### config.mk
export PLATFORM = ihp-sg13g2
export DESIGN_NAME = exmem_skid_stage_flat
export DESIGN_NICKNAME = d
export VERILOG_FILES = /design/src/rtl/exmem_skid_stage_if.sv /design/src/rtl/exmem_skid_stage.sv /design/src/flat_wrapper.sv
export SDC_FILE = /design/constraint.sdc
export NUM_CORES = 1
export LEC_CHECK = 0
export ABC_AREA = 1
export BUFFER_PORTS_ARGS = -buffer_cell sg13g2_buf_4
export CELL_PAD_IN_SITES_DETAIL_PLACEMENT = 0
export CELL_PAD_IN_SITES_GLOBAL_PLACEMENT = 1
export CORE_ASPECT_RATIO = 0.7
export CORE_MARGIN = 25
export CORE_UTILIZATION = 44
export DETAILED_ROUTE_END_ITERATION = 7
export PLACE_DENSITY = 0.87
export REMOVE_ABC_BUFFERS = 1
export SETUP_SLACK_MARGIN = 0.1
export SLEW_MARGIN = 20
export SYNTH_ARGS = -nofsm -noshare
export SYNTH_HDL_FRONTEND = slang
export SYNTH_SLANG_ARGS = --single-unit
### constraint.sdc
create_clock -name CLOCK -period 1.5 [get_ports CLOCK]
set_input_delay 0.45 -clock CLOCK [delete_from_list [all_inputs] [get_ports CLOCK]]
set_output_delay 0.45 -clock CLOCK [all_outputs]
set_load 0.05 [all_outputs]
### src/rtl/exmem_skid_stage_if.sv
// rtl/exmem_skid_stage_if.sv - EX->MEM handshake bundle: upstream entry in, downstream entry out
interface exmem_skid_stage_if #(
  parameter int DATA_W = 197,
  parameter int CTRL_W = 5
);
  logic              in_valid;
  logic              in_ready;
  logic [CTRL_W-1:0] in_ctrl;
  logic [DATA_W-1:0] in_data;
  logic              out_valid;
  logic              out_ready;
  logic [CTRL_W-1:0] out_ctrl;
  logic [DATA_W-1:0] out_data;

  modport master (
    output in_valid, in_ctrl, in_data, out_ready,
    input  in_ready, out_valid, out_ctrl, out_data
  );

  modport slave (
    input  in_valid, in_ctrl, in_data, out_ready,
    output in_ready, out_valid, out_ctrl, out_data
  );
endinterface

### src/rtl/exmem_skid_stage.sv
// rtl/exmem_skid_stage.sv - EX/MEM pipeline register with one-entry skid buffer; optional stats via EXMEM_STAGE_STATS_EN
module exmem_skid_stage #(
  parameter int DATA_W = 197,
  parameter int CTRL_W = 5
) (
  input  logic                     CLOCK,
  input  logic                     RESET,
  input  logic                     FLUSH,
`ifdef EXMEM_STAGE_STATS_EN
  output logic [31:0]              stall_cnt,
  output logic [31:0]              bubble_cnt,
`endif
  exmem_skid_stage_if.slave        bus
);

  typedef enum logic [1:0] {EMPTY, BUSY, FULL} state_t;

  state_t            state, state_nxt;
  logic              load_main_in;
  logic              load_main_skid;
  logic              load_skid;
  logic              in_xfer, out_xfer;

  logic              out_valid_q;
  logic              in_ready_q;
  logic [CTRL_W-1:0] main_ctrl_q, skid_ctrl_q;
  logic [DATA_W-1:0] main_data_q, skid_data_q;

  assign in_xfer       = bus.in_valid && in_ready_q;
  assign out_xfer      = out_valid_q && bus.out_ready;

  assign bus.in_ready  = in_ready_q;
  assign bus.out_valid = out_valid_q;
  assign bus.out_ctrl  = main_ctrl_q;
  assign bus.out_data  = main_data_q;

  always_comb begin
    state_nxt      = state;
    load_main_in   = 1'b0;
    load_main_skid = 1'b0;
    load_skid      = 1'b0;
    case (state)
      EMPTY: begin
        if (in_xfer) begin
          state_nxt    = BUSY;
          load_main_in = 1'b1;
        end
      end
      BUSY: begin
        if (in_xfer && out_xfer) begin
          load_main_in = 1'b1;
        end else if (in_xfer) begin
          state_nxt = FULL;
          load_skid = 1'b1;
        end else if (out_xfer) begin
          state_nxt = EMPTY;
        end
      end
      FULL: begin
        if (out_xfer) begin
          state_nxt      = BUSY;
          load_main_skid = 1'b1;
        end
      end
      default: state_nxt = EMPTY;
    endcase
    // Flush wins over any transfer in the same cycle.
    if (FLUSH) begin
      state_nxt      = EMPTY;
      load_main_in   = 1'b0;
      load_main_skid = 1'b0;
      load_skid      = 1'b0;
    end
  end

  always_ff @(posedge CLOCK) begin
    if (RESET) begin
      state       <= EMPTY;
      out_valid_q <= 1'b0;
      in_ready_q  <= 1'b1;
      main_ctrl_q <= '0;
      main_data_q <= '0;
      skid_ctrl_q <= '0;
      skid_data_q <= '0;
    end else begin
      state       <= state_nxt;
      out_valid_q <= (state_nxt != EMPTY);
      in_ready_q  <= (state_nxt != FULL);
      if (load_main_in) begin
        main_ctrl_q <= bus.in_ctrl;
        main_data_q <= bus.in_data;
      end else if (load_main_skid) begin
        main_ctrl_q <= skid_ctrl_q;
        main_data_q <= skid_data_q;
      end else if (state_nxt == EMPTY) begin
        // Bubbles carry zero control so MEM never sees a stale write enable.
        main_ctrl_q <= '0;
      end
      if (load_skid) begin
        skid_ctrl_q <= bus.in_ctrl;
        skid_data_q <= bus.in_data;
      end
    end
  end

`ifdef EXMEM_STAGE_STATS_EN
  always_ff @(posedge CLOCK) begin
    if (RESET) begin
      stall_cnt  <= '0;
      bubble_cnt <= '0;
    end else begin
      if (out_valid_q && !bus.out_ready && (stall_cnt != 32'hFFFF_FFFF))
        stall_cnt <= stall_cnt + 32'd1;
      if (!out_valid_q && (bubble_cnt != 32'hFFFF_FFFF))
        bubble_cnt <= bubble_cnt + 32'd1;
    end
  end
`endif

endmodule

### src/flat_wrapper.sv
// flat-port wrapper written by rule: the top's interface ports become plain ports
module exmem_skid_stage_flat 
#(
  parameter int DATA_W = 197,
  parameter int CTRL_W = 5
)
  (CLOCK, RESET, FLUSH, bus_in_valid, bus_in_ctrl, bus_in_data, bus_out_ready, bus_in_ready, bus_out_valid, bus_out_ctrl, bus_out_data);
  exmem_skid_stage_if #(.DATA_W(DATA_W), .CTRL_W(CTRL_W)) bus_i ();
  input  logic CLOCK;
  input  logic RESET;
  input  logic FLUSH;
  input wire logic [$bits(bus_i.in_valid)-1:0] bus_in_valid;
  input wire logic [$bits(bus_i.in_ctrl)-1:0] bus_in_ctrl;
  input wire logic [$bits(bus_i.in_data)-1:0] bus_in_data;
  input wire logic [$bits(bus_i.out_ready)-1:0] bus_out_ready;
  output wire logic [$bits(bus_i.in_ready)-1:0] bus_in_ready;
  output wire logic [$bits(bus_i.out_valid)-1:0] bus_out_valid;
  output wire logic [$bits(bus_i.out_ctrl)-1:0] bus_out_ctrl;
  output wire logic [$bits(bus_i.out_data)-1:0] bus_out_data;
  assign bus_i.in_valid = bus_in_valid;
  assign bus_i.in_ctrl = bus_in_ctrl;
  assign bus_i.in_data = bus_in_data;
  assign bus_i.out_ready = bus_out_ready;
  assign bus_in_ready = bus_i.in_ready;
  assign bus_out_valid = bus_i.out_valid;
  assign bus_out_ctrl = bus_i.out_ctrl;
  assign bus_out_data = bus_i.out_data;
  exmem_skid_stage #(.DATA_W(DATA_W), .CTRL_W(CTRL_W)) u_core (.CLOCK(CLOCK), .RESET(RESET), .FLUSH(FLUSH), .bus(bus_i));
endmodule
# Yosys cells after proc, flatten, opt, wreduce, memory -nomap -nowiden

Cells that the tools add are included.
Widths: inputs -> output; s select.

Register bits after elaboration: 408
Input bits: 207
Output and inout port bits: 204
Word-level logic and storage cells: 40

Equal/unequal tests: 3
Multiplexer cells: 22
Reductions and logical operators: 8

Operator list:

| operator           | number |
|---|---|
| $mux 197           | 2 |
| $mux 5             | 3 |
| $mux 2             | 6 |
| $mux 1             | 9 |
| $pmux 2 s3         | 1 |
| $logic_not 2->1    | 2 |
| $reduce_bool 2->1  | 2 |
| $logic_and 1x1->1  | 3 |
| $reduce_bool 3->1  | 1 |
| $eq 2x1->1 const B | 1 |
| $eq 2x2->1 const B | 1 |
| $ne 2x2->1 const B | 1 |
| $pmux 1 s2         | 1 |

# Depth between registers and ports, before layout

Gate-level depths: netlist (run 1).

Depth in word-level cells: 10
Mapped depth: 12
Gate-level depth less buffers: 8

# Worst setup path before layout (run 1)

Ideal clock, no wire load.

Kind: input -> register
Start point: in FLUSH
End point: reg u_core.main_data_q[116], in the netlist u_core.bus.out_data[116]
Library setup time: 0.128 ns
Data arrival time: 1.281 ns
Data required time: 1.372 ns
Slack: 0.091 ns
Stages on the path: 12
Path buffers: 5
Cells stage by stage: inv_2 > nand2_1 > nor2_2 > buf_8 > nand2_2 > buf_4 > o21ai_1 > buf_8 > buf_16 > buf_16 > nand2_2 > a21oi_2

Word-level cells in the longest chain between the ends: 2
Elaborated cells between the ends (all ways): 4
Those cells by class: mux: 3; reduce/logical: 1

Ends and longest elaborated chain:

| item                                          | line                   | source |
|---|---|---|
| start: declaration                            | flat_wrapper.sv:11     | `input logic FLUSH;` |
| $mux 1                                        | exmem_skid_stage.sv:68 | `if (FLUSH) begin` |
| $mux 197 or $reduce_bool 2->1 (tied branches) | --                     |  |
| end signal: assignment                        | exmem_skid_stage.sv:91 | `main_data_q <= bus.in_data;` |
| end signal: assignment                        | exmem_skid_stage.sv:94 | `main_data_q <= skid_data_q;` |
| end: declaration                              | exmem_skid_stage.sv:27 | `logic [DATA_W-1:0] main_data_q, skid_data_q;` |

Parallel ways exist; a longest one is shown, timed or not.
A chain may end at the register's enable or synchronous reset.

# Worst setup path in the final report (run 1)

Start point: in FLUSH
End point: reg u_core.main_data_q[24], in the netlist u_core.bus.out_data[24]

The elaborated chain is that of the path after synthesis.

==> results.py, run 1 <==
metrics = {
    "routing": {
        "viasPerCell": 5.29,
        "drc": 0,
        "drt_iter0_markers": 1216,
        "routedWlPerCell_um": 26.0,
        "totalWireLength_um": 92300,
        "drtPass1Iterations": 5,
        "vias": 18755,
        "antenna_left": 0,
    },
    "min_path": {
        "hold_class": "reg2reg",
        "hp-start": "u_core.skid_data_q[64]",
    },
    "grt": {
        "grt_max_degree": 9,
        "track_usage": 0.0991,
        "grt_pass1_wl_um": 140000,
        "gr-total-overflow": 0,
        "grt_pass1_vias": 19911,
        "grt_antenna_before_repair": 0,
    },
    "placed_design": {
        "dpl.cell_count": 3480,
        "io_buffers": 410,
        "dp_slack_ns": -0.514,
        "hpwlAfterDp_um": 76700,
        "place_congestion": 0.529,
        "placed_area_um2": 49400,
    },
    "status": {
        "run_status": "finished clean",
    },
    "clock_tree": {
        "cts_buffers": 60,
        "cts_buffer_depth": 3,
        "cts.clk_slew.worst_paths_ns": 0.02,
        "cts-root-buf": "buf_16",
        "cts.sinks": 408,
        "clk_latency_ns": 0.28,
        "ctsHoldBuffers": 0,
        "cts_tree": "built",
        "htreeDepth": 3,
    },
    "critical_path": {
        "crit_path_start_kind": "input pin",
        "critPathMaxFanout": 8,
        "cp-end-kind": "register",
        "rr_startpoint": "u_core.state[1]",
        "crit_required_ns": 1.66,
        "cp_data_arrival_time_ns": 1.53,
        "path_class": "in2reg",
        "cp-startpoint": "FLUSH",
    },
    "final_layout": {
        "antenna_cells": 0,
        "layoutNonFillerInstCount": 3547,
        "postLayoutCoreUtil": 0.619,
        "nNetsFinal": 3751,
        "syn2layout_area_growth_pct": 38.2,
        "layout-drive-gt1-share": 0.261,
        "fillers": 4352,
        "final_design_area_no_fill_um2": 52500,
    },
    "sta": {
        "drv_fanout": 0,
        "fmax_ghz": 0.730,
        "maxSlewViolCount": 0,
        "period_minus_slack_ns": 1.37,
        "rsz0062_at_grt": "yes",
        "fin_skew_ns": 0.00539,
        "report.final.setup_viol": 0,
        "finalHoldViolations": 0,
        "slew_headroom": 0.911,
        "tightest_slew_ns": 0.223,
        "fin_crit_sh": 0.913,
        "setup_ws_ns": 0.131,
    },
    "die": {
        "rows": 64,
        "start_util": 0.448,
        "tap_cells": 0,
        "die_h_um": 296,
        "ioPinCount": 411,
        "fp.coreArea_um2": 84800,
        "die_area_um2": 119000,
        "fp.dieW_um": 401,
    },
    "yosys": {
        "ys_ff_latch": 408,
        "ys_top_cells_by_area": "dfrbpq_1 53%, nand2_1 13%, a21oi_1 7.4%, o21ai_1 4.9%, nand3_1 4.7%",
        "synthDistinctLibCells": 19,
        "yosysSeqAreaShare": 0.526,
        "syn_inst": 2452,
        "syn-cell-area_um2": 38000,
        "yosys_warnings": 1,
        "yosys.area.top_type_share": 0.526,
        "avgSynthCellArea_um2": 15.5,
        "yosysTopAreaCell": "dfrbpq_1",
    },
    "pwr": {
        "ir_drop_mv": 35.0,
        "power_density_nw_per_um2": 516,
        "p_leak_nw": 2410,
        "finalPower_mw": 27.1,
    },
    "run": {
        "maxCapViolCount": 0,
    },
}
[kinds of logic (layout without fill, tap and decap cells)]
logic type	Yosys count	after routing	synth area share
AO/OA/AOI/OAI	617	617	0.162
buffers and inverters	414	1102	0.0985
flip-flops	408	408	0.526
other	1	408	0.000191
AND/OR/NAND/NOR	1012	1012	0.213
[registers in the layout (all words and copies together) (netlist names)]
signal                count
u_core.bus.out_data     197
u_core.skid_data_q      197
u_core.bus.out_ctrl       5
u_core.skid_ctrl_q        5
u_core.state              2
u_core.bus.in_ready       1
u_core.bus.out_valid      1
[layout make-up]
cell class,count,area [µm²],share of cell area
Sequential cell,408,20000,0.381
Multi-Input combinational cell,1629,14200,0.271
Timing Repair Buffer,826,11200,0.213
Tie cell,408,2960,0.0564
Clock buffer,65,2950,0.0562
Inverter,211,1160,0.0220
[critical path, stage by stage]
cell     delay [ns]
buf_4          0.06
inv_2          0.03
nand2_1        0.06
nor2_2         0.11
nand2_2        0.08
o21ai_1        0.10
buf_2          0.14
buf_8          0.09
buf_2          0.12
buf_4          0.13
nand2_1        0.08
a21oi_1        0.07
[timing repair]
item / in CTS / in global routing
hold endpoints to repair: 0 / 0
pin swaps: 0 / 2
setup buffers: 0 / 2
setup endpoints to repair: 135 / 120
resized for setup: 3 / 7
[where the power goes]
| part | total, mW | switching [mW] | internal [mW] |
|---|---|---|---|
| logic | 2.32 | 1.32 | 0.996 |
| clock network | 9.58 | 3.29 | 6.29 |
| registers | 15.2 | 0.0901 | 15.1 |
[cells in the mapped netlist]
cell type and n:
dfrbpq_1 408, buf_4 25, inv_4 1, inv_1 209, tiehi 1, buf_8 12
inv_2 1, buf_1 62, buf_16 15, nor2_2 1, nand2_1 697, buf_2 89
nor2b_1 2, nand2_2 104, nand3_1 198, a21oi_2 100, o21ai_1 206, nor2_1 10
a21oi_1 311
[per-layer routing]
metal   wire, µm  share of wire  vias to the layer above  GRT usage
Metal4      1810          0.020                        0    0.00161
Metal5         0              0                        -          0
Metal2     52400           0.57                     8449      0.253
Metal3     38000           0.41                      286      0.152
Metal1         -              -                    10020          -
[path summary, 6_finish.rpt]
kind                                                end  slack, ns  depth (start not counted)
worst max-delay path            u_core.bus.out_data[24]       0.13                         12
worst min-delay path             u_core.skid_data_q[64]       0.28                          2
worst min register to register   u_core.skid_data_q[64]       0.28                          2
worst max register to register  u_core.bus.out_data[24]       0.16                         11
[placed cells by master (no fill, tap or decap)]
cell        n
nand2_1   697
buf_4     463
tiehi     408
dfrbpq_1  407
a21oi_1   310
inv_1     209
o21ai_1   206
nand3_1   198
buf_1     175
nand2_2   104
a21oi_2   101
buf_2      97
buf_8      84
buf_16     72
nor2_1     10
nor2b_1     2
inv_4       1
inv_2       1
nor2_2      1
dfrbpq_2    1
[stage by stage]
stage          hold WS [ns]  TNS [ns]
2_1_floorplan         0.267  -2844.99
3_3_place_gp          0.275     -6.76
3_5_place_dp          0.279    -62.41
4_1_cts               0.287         0
5_1_grt               0.302         0
6_report              0.285         0
No activity file was read; power rests on OpenSTA's default activity.
==> inputs of run 2 (changes only) <==
==> constraint.sdc (replaced) <==
create_clock -name CLOCK -period 1.5 [get_ports CLOCK]
set_input_delay 0.3 -clock CLOCK [delete_from_list [all_inputs] [get_ports CLOCK]]
set_output_delay 0.3 -clock CLOCK [all_outputs]
set_load 0.05 [all_outputs]
==> results.py, run 2 (synthesis results as in run 1) <==
metrics = {
    "status": {
        "run_status": "finished clean",
    },
    "routing": {
        "wl_metal2_um": 51700,
        "drc": 0,
        "wl_metal3_um": 36800,
        "routedWlPerCell_um": 25.8,
        "totalWireLength_um": 90500,
        "drtPass1Iterations": 5,
        "vias": 18416,
        "drt_iter0_markers": 1056,
        "dr_wl_metal4_um": 1960,
        "antenna_left": 0,
        "viasPerCell": 5.26,
    },
    "pwr": {
        "ir_drop_mv": 16.7,
        "finalPower_mw": 27.0,
        "p_leak_nw": 2440,
        "power_density_nw_per_um2": 523,
    },
    "clock_tree": {
        "cts-root-buf": "buf_16",
        "cts_tree": "built",
        "cts.clk_slew.worst_paths_ns": 0.02,
        "cts_buffers": 60,
        "cts_buffer_depth": 3,
        "htreeDepth": 3,
        "clk_latency_ns": 0.29,
        "cts.sinks": 408,
    },
    "placed_design": {
        "placed_area_um2": 48300,
        "hpwlAfterDp_um": 74500,
        "io_buffers": 410,
        "place_congestion": 0.527,
        "dpl.cell_count": 3427,
        "dp_slack_ns": -0.209,
    },
    "run": {
        "maxCapViolCount": 0,
    },
    "final_layout": {
        "layoutNonFillerInstCount": 3501,
        "mostFrequentLayoutCells": "689 x nand2_1, 440 x buf_4, 408 x tiehi",
        "final_common_cell": "nand2_1",
        "final_design_area_no_fill_um2": 51600,
        "fillers": 4392,
        "nNetsFinal": 3705,
        "layout-drive-gt1-share": 0.250,
        "syn2layout_area_growth_pct": 35.9,
        "antenna_cells": 0,
    },
    "die": {
        "die_area_um2": 119000,
        "fp.coreArea_um2": 84800,
        "rows": 64,
        "fp.dieW_um": 401,
        "die_h_um": 296,
        "start_util": 0.448,
        "ioPinCount": 411,
        "tap_cells": 0,
    },
    "critical_path": {
        "regToRegSetupSlack_ns": 0.19,
        "crit_required_ns": 1.66,
        "crit_buf_inv": 5,
        "cp_data_arrival_time_ns": 1.46,
        "path_class": "reg2reg",
        "crit_path_start_kind": "register",
        "path_delay_family": "buffers and inverters",
        "critPathSlowestCell": "dfrbpq_2",
        "worst_path_largest_cell_delay_ns": 0.20,
        "cp-end-kind": "register",
        "critPathMaxFanout": 5,
        "path_cells": "inv_4 -> nand2_1 -> nor2_2 -> nand2_2 -> o21ai_1 -> buf_8 -> buf_2 -> buf_4 -> buf_4 -> nand2_2 -> a21oi_2",
    },
    "sta": {
        "fin_skew_ns": 0.00525,
        "finalHoldViolations": 0,
        "fin_crit_sh": 0.872,
        "slew_headroom": 0.898,
        "maxSlewViolCount": 0,
        "drv_fanout": 0,
        "setup_ws_ns": 0.192,
        "report.final.setup_viol": 0,
        "period_minus_slack_ns": 1.31,
        "whs_ns": 0.184,
        "fmax_ghz": 0.765,
        "tightest_slew_ns": 0.255,
        "rsz0062_at_grt": "yes",
    },
    "min_path": {
        "hold_class": "in2reg",
    },
    "grt": {
        "track_usage": 0.0967,
        "gr-total-overflow": 0,
        "grt_pass1_vias": 19338,
        "grt_pass1_wl_um": 137000,
        "grt_max_degree": 9,
        "grt_antenna_before_repair": 0,
    },
}
[run 2: cell count changes in the layout (fill, tap and decap cells not counted)]
cell / delta
buf_1: +21
buf_2: -22
buf_8: -19
a21oi_1: -11
buf_4: -23
nand2_1: -8
nand2_2: +8
buf_16: -3
a21oi_2: +11
[run 2: final timing paths]
path	startpoint	end	cells after the start
max	u_core.state[1]	u_core.bus.out_data[109]	11
min	RESET	u_core.bus.out_data[47]	2
max reg2reg	u_core.state[1]	u_core.bus.out_data[109]	11
min reg2reg	u_core.skid_data_q[125]	u_core.skid_data_q[125]	2
[run 2: cell type report]
| cell class | instances | area, µm² | area share |
|---|---|---|---|
| sequential | 408 | 20000 | 0.388 |
| multi-input combinational | 1629 | 14300 | 0.278 |
| timing repair buffer | 780 | 10200 | 0.198 |
| tie | 408 | 2960 | 0.0574 |
| clock buffer | 65 | 2950 | 0.0572 |
| inverter | 211 | 1160 | 0.0224 |
[run 2: worst reg2reg max path: cells and delay by family (launching register included)]
| kind | cells | stage delay, ns |
|---|---|---|
| AOI/OAI and AO/OA | 2 | 0.17 |
| buffers and inverters | 5 | 0.51 |
| DFF | 1 | 0.20 |
| and+or+nand+nor | 4 | 0.31 |
[run 2: power by group]
group          internal [mW]  switching, mW
logic                  0.929           1.30
clock network           6.29           3.28
registers               15.1         0.0876
total                   22.3           4.67
[run 2: stage by stage]
| step | setup TNS, ns | utilization |
|---|---|---|
| 3_3_place_gp | 0 | 0.569 |
| 2_1_floorplan | -2801.76 | - |
| 5_1_grt | 0 | 0.609 |
| 3_5_place_dp | -1.77 | 0.569 |
| 4_1_cts | 0 | 0.605 |
| 6_report | 0 | 0.609 |
[run 2: what timing repair did]
| item | in CTS | in global routing |
|---|---|---|
| gates resized for setup | 4 | 48 |
| pin swaps | 0 | 6 |
| endpoints found under the setup margin | 9 | 153 |
| setup buffers | 6 | 3 |
| hold buffers | 0 | 0 |
[run 2: layer usage]
metal   share of wire  GRT usage
Metal5        0.00028          0
Metal4          0.022    0.00108
Metal3           0.41      0.147
Metal2           0.57      0.249
==> inputs of run 3 (changes only) <==
- ABC_AREA: 1 -> 0
- CORE_UTILIZATION: 44 -> 45
- PLACE_DENSITY: 0.87 -> 0.88
==> results.py, run 3 <==
metrics = {
    "status": {
        "run_status": "finished clean",
    },
    "pwr": {
        "p_leak_nw": 2250,
        "power_density_nw_per_um2": 532,
        "ir_drop_mv": 15.2,
        "finalPower_mw": 28.3,
    },
    "sta": {
        "tightest_slew_ns": 0.249,
        "period_minus_slack_ns": 1.37,
        "rsz0062_at_grt": "yes",
        "setup_ws_ns": 0.127,
        "fmax_ghz": 0.729,
        "drv_fanout": 0,
        "finalHoldViolations": 0,
        "report.final.setup_viol": 0,
        "maxSlewViolCount": 0,
        "fin_skew_ns": 0.00849,
        "slew_headroom": 0.901,
        "fin_crit_sh": 0.915,
    },
    "critical_path": {
        "critPathMaxFanout": 8,
        "cp_data_arrival_time_ns": 1.50,
        "cp_common_cell": "buf_8",
        "crit_buf_inv": 4,
        "path_delay_family": "simple AND/OR/NAND/NOR gates",
        "critPathSlowestCell": "a221oi_1",
        "worst_path_largest_cell_delay_ns": 0.19,
        "crit_path_start_kind": "register",
        "path_class": "reg2reg",
        "cp-end-kind": "register",
        "path_cells": "nand3b_1 -> nor2_2 -> buf_8 -> and2_2 -> buf_8 -> buf_16 -> buf_8 -> a21oi_2 -> a221oi_1",
        "crit_required_ns": 1.63,
    },
    "clock_tree": {
        "cts.sinks": 408,
        "htreeDepth": 3,
        "cts_buffers": 60,
        "cts_tree": "built",
        "cts-root-buf": "buf_16",
        "ctsHoldBuffers": 0,
        "cts.clk_slew.worst_paths_ns": 0.03,
        "clk_latency_ns": 0.29,
        "cts_buffer_depth": 3,
    },
    "placed_design": {
        "place_congestion": 0.525,
        "hpwlAfterDp_um": 78200,
        "placed_area_um2": 49200,
        "io_buffers": 410,
        "dpl.cell_count": 3319,
        "dp_slack_ns": -0.391,
    },
    "grt": {
        "grt_pass1_wl_um": 144000,
        "grt_max_degree": 9,
        "track_usage": 0.104,
        "grt_antenna_before_repair": 0,
        "gr-total-overflow": 0,
        "grt_pass1_vias": 20138,
    },
    "final_layout": {
        "mostFrequentLayoutCells": "536 x a21oi_1, 477 x buf_4, 408 x tiehi",
        "fillers": 4053,
        "regArea_um2": 20000,
        "syn2layout_area_growth_pct": 41.3,
        "final_design_area_no_fill_um2": 53200,
        "antenna_cells": 0,
        "layout-drive-gt1-share": 0.245,
        "postLayoutCoreUtil": 0.647,
        "layoutNonFillerInstCount": 3397,
        "nNetsFinal": 3601,
        "multi_input_area_um2": 13400,
        "final_common_cell": "a21oi_1",
    },
    "routing": {
        "vias": 19318,
        "wl_metal3_um": 40000,
        "antenna_left": 0,
        "viasPerCell": 5.69,
        "drt_iter0_markers": 1425,
        "routedWlPerCell_um": 27.9,
        "dr_wl_metal4_um": 2810,
        "drc": 0,
        "drtPass1Iterations": 5,
        "totalWireLength_um": 94900,
        "wl_metal2_um": 52000,
    },
    "yosys": {
        "yosysTopAreaCell": "dfrbpq_1",
        "yosys.area.top_type_share": 0.531,
        "yosys_warnings": 1,
        "synthFlopType": "dfrbpq_1",
        "ys_top_cells_by_area": "dfrbpq_1 53%, a21oi_1 14%, nand2_1 7.9%, a221oi_1 7.6%, nor2_1 3.8%",
        "synth_most_common_cell": "a21oi_1",
        "avgSynthCellArea_um2": 16.5,
        "ys_ff_latch": 408,
        "synth_common_cells": "596 x a21oi_1, 408 x dfrbpq_1, 407 x nand2_1",
        "syn_inst": 2276,
        "synthDistinctLibCells": 24,
        "yosysSeqAreaShare": 0.531,
        "syn-cell-area_um2": 37600,
    },
    "die": {
        "fp.coreArea_um2": 82200,
        "ioPinCount": 411,
        "tap_cells": 0,
        "rows": 63,
        "die_h_um": 292,
        "start_util": 0.458,
        "die_area_um2": 115000,
        "fp.dieW_um": 396,
    },
    "min_path": {
        "hold_class": "in2reg",
    },
    "run": {
        "maxCapViolCount": 0,
    },
}
-- run 3: cell count changes after synthesis, moves of 104 or more --
cell	before	now
nand2_1	697	407
o21ai_1	206	7
nand2_2	104	0
a221oi_1	0	197
nand3_1	198	0
a21oi_1	311	596
nor2_1	10	197
-- run 3: report_power, final --
group / total (mW) / internal (mW) / switching (mW)
clock: 9.56 / 6.29 / 3.27
sequential: 15.5 / 15.3 / 0.179
combinational: 3.22 / 1.40 / 1.82
-- run 3: logic make-up (layout without fill, tap and decap cells) --
group,after synthesis,after routing,share of synthesized area
compound gates,807,807,0.223
simple gates,629,629,0.123
mux,1,1,0.000482
flops,408,408,0.531
buf+inv,430,1144,0.121
other cells,1,408,0.000193
-- run 3: worst reg2reg max path, delay by kind of cell (launching register included) --
family | cells | stage delay (ns)
AO/OA/AOI/OAI | 2 | 0.25
flip-flops | 1 | 0.17
AND/OR/NAND/NOR | 3 | 0.41
buffers and inverters | 4 | 0.37
-- run 3: cell type report --
| type | count | area share |
|---|---|---|
| clock buffers | 65 | 0.0555 |
| inverters | 198 | 0.0203 |
| multi-input cells | 1437 | 0.253 |
| flip-flops and latches | 408 | 0.376 |
| tie cells | 408 | 0.0557 |
| repair buffers | 881 | 0.240 |
-- run 3: routing by layer --
metal,track usage,share of wire,vias to the layer above
Metal1,-,-,9957
Metal2,0.264,0.55,8861
Metal3,0.161,0.42,493
Metal4,0.000909,0.030,7
Metal5,0,0.00089,-
-- run 3: final timing paths --
path	slack (ns)	start	cells after the start	end
min reg2reg	0.29	u_core.skid_data_q[64]	2	u_core.skid_data_q[64]
max	0.13	u_core.state[1]	9	u_core.bus.out_data[167]
max reg2reg	0.13	u_core.state[1]	9	u_core.bus.out_data[167]
min	0.19	bus_in_data[47]	3	u_core.skid_data_q[47]
-- run 3: what timing repair did --
item                                    4_1_cts  5_1_grt
endpoints found under the setup margin      302      370
gates cloned                                  0        0
resized for setup                            39      100
hold endpoints to repair                      0        0
setup buffers                                 7        7
pin swaps                                    22       99
-- run 3: metrics by stage --
step,TNS (ns),hold WS [ns]
CTS,0,0.132
floorplan,-2553.73,0.271
detailed placement,-35.85,0.288
global placement,-25.17,0.283
global route,0,0.142
finish,0,0.188
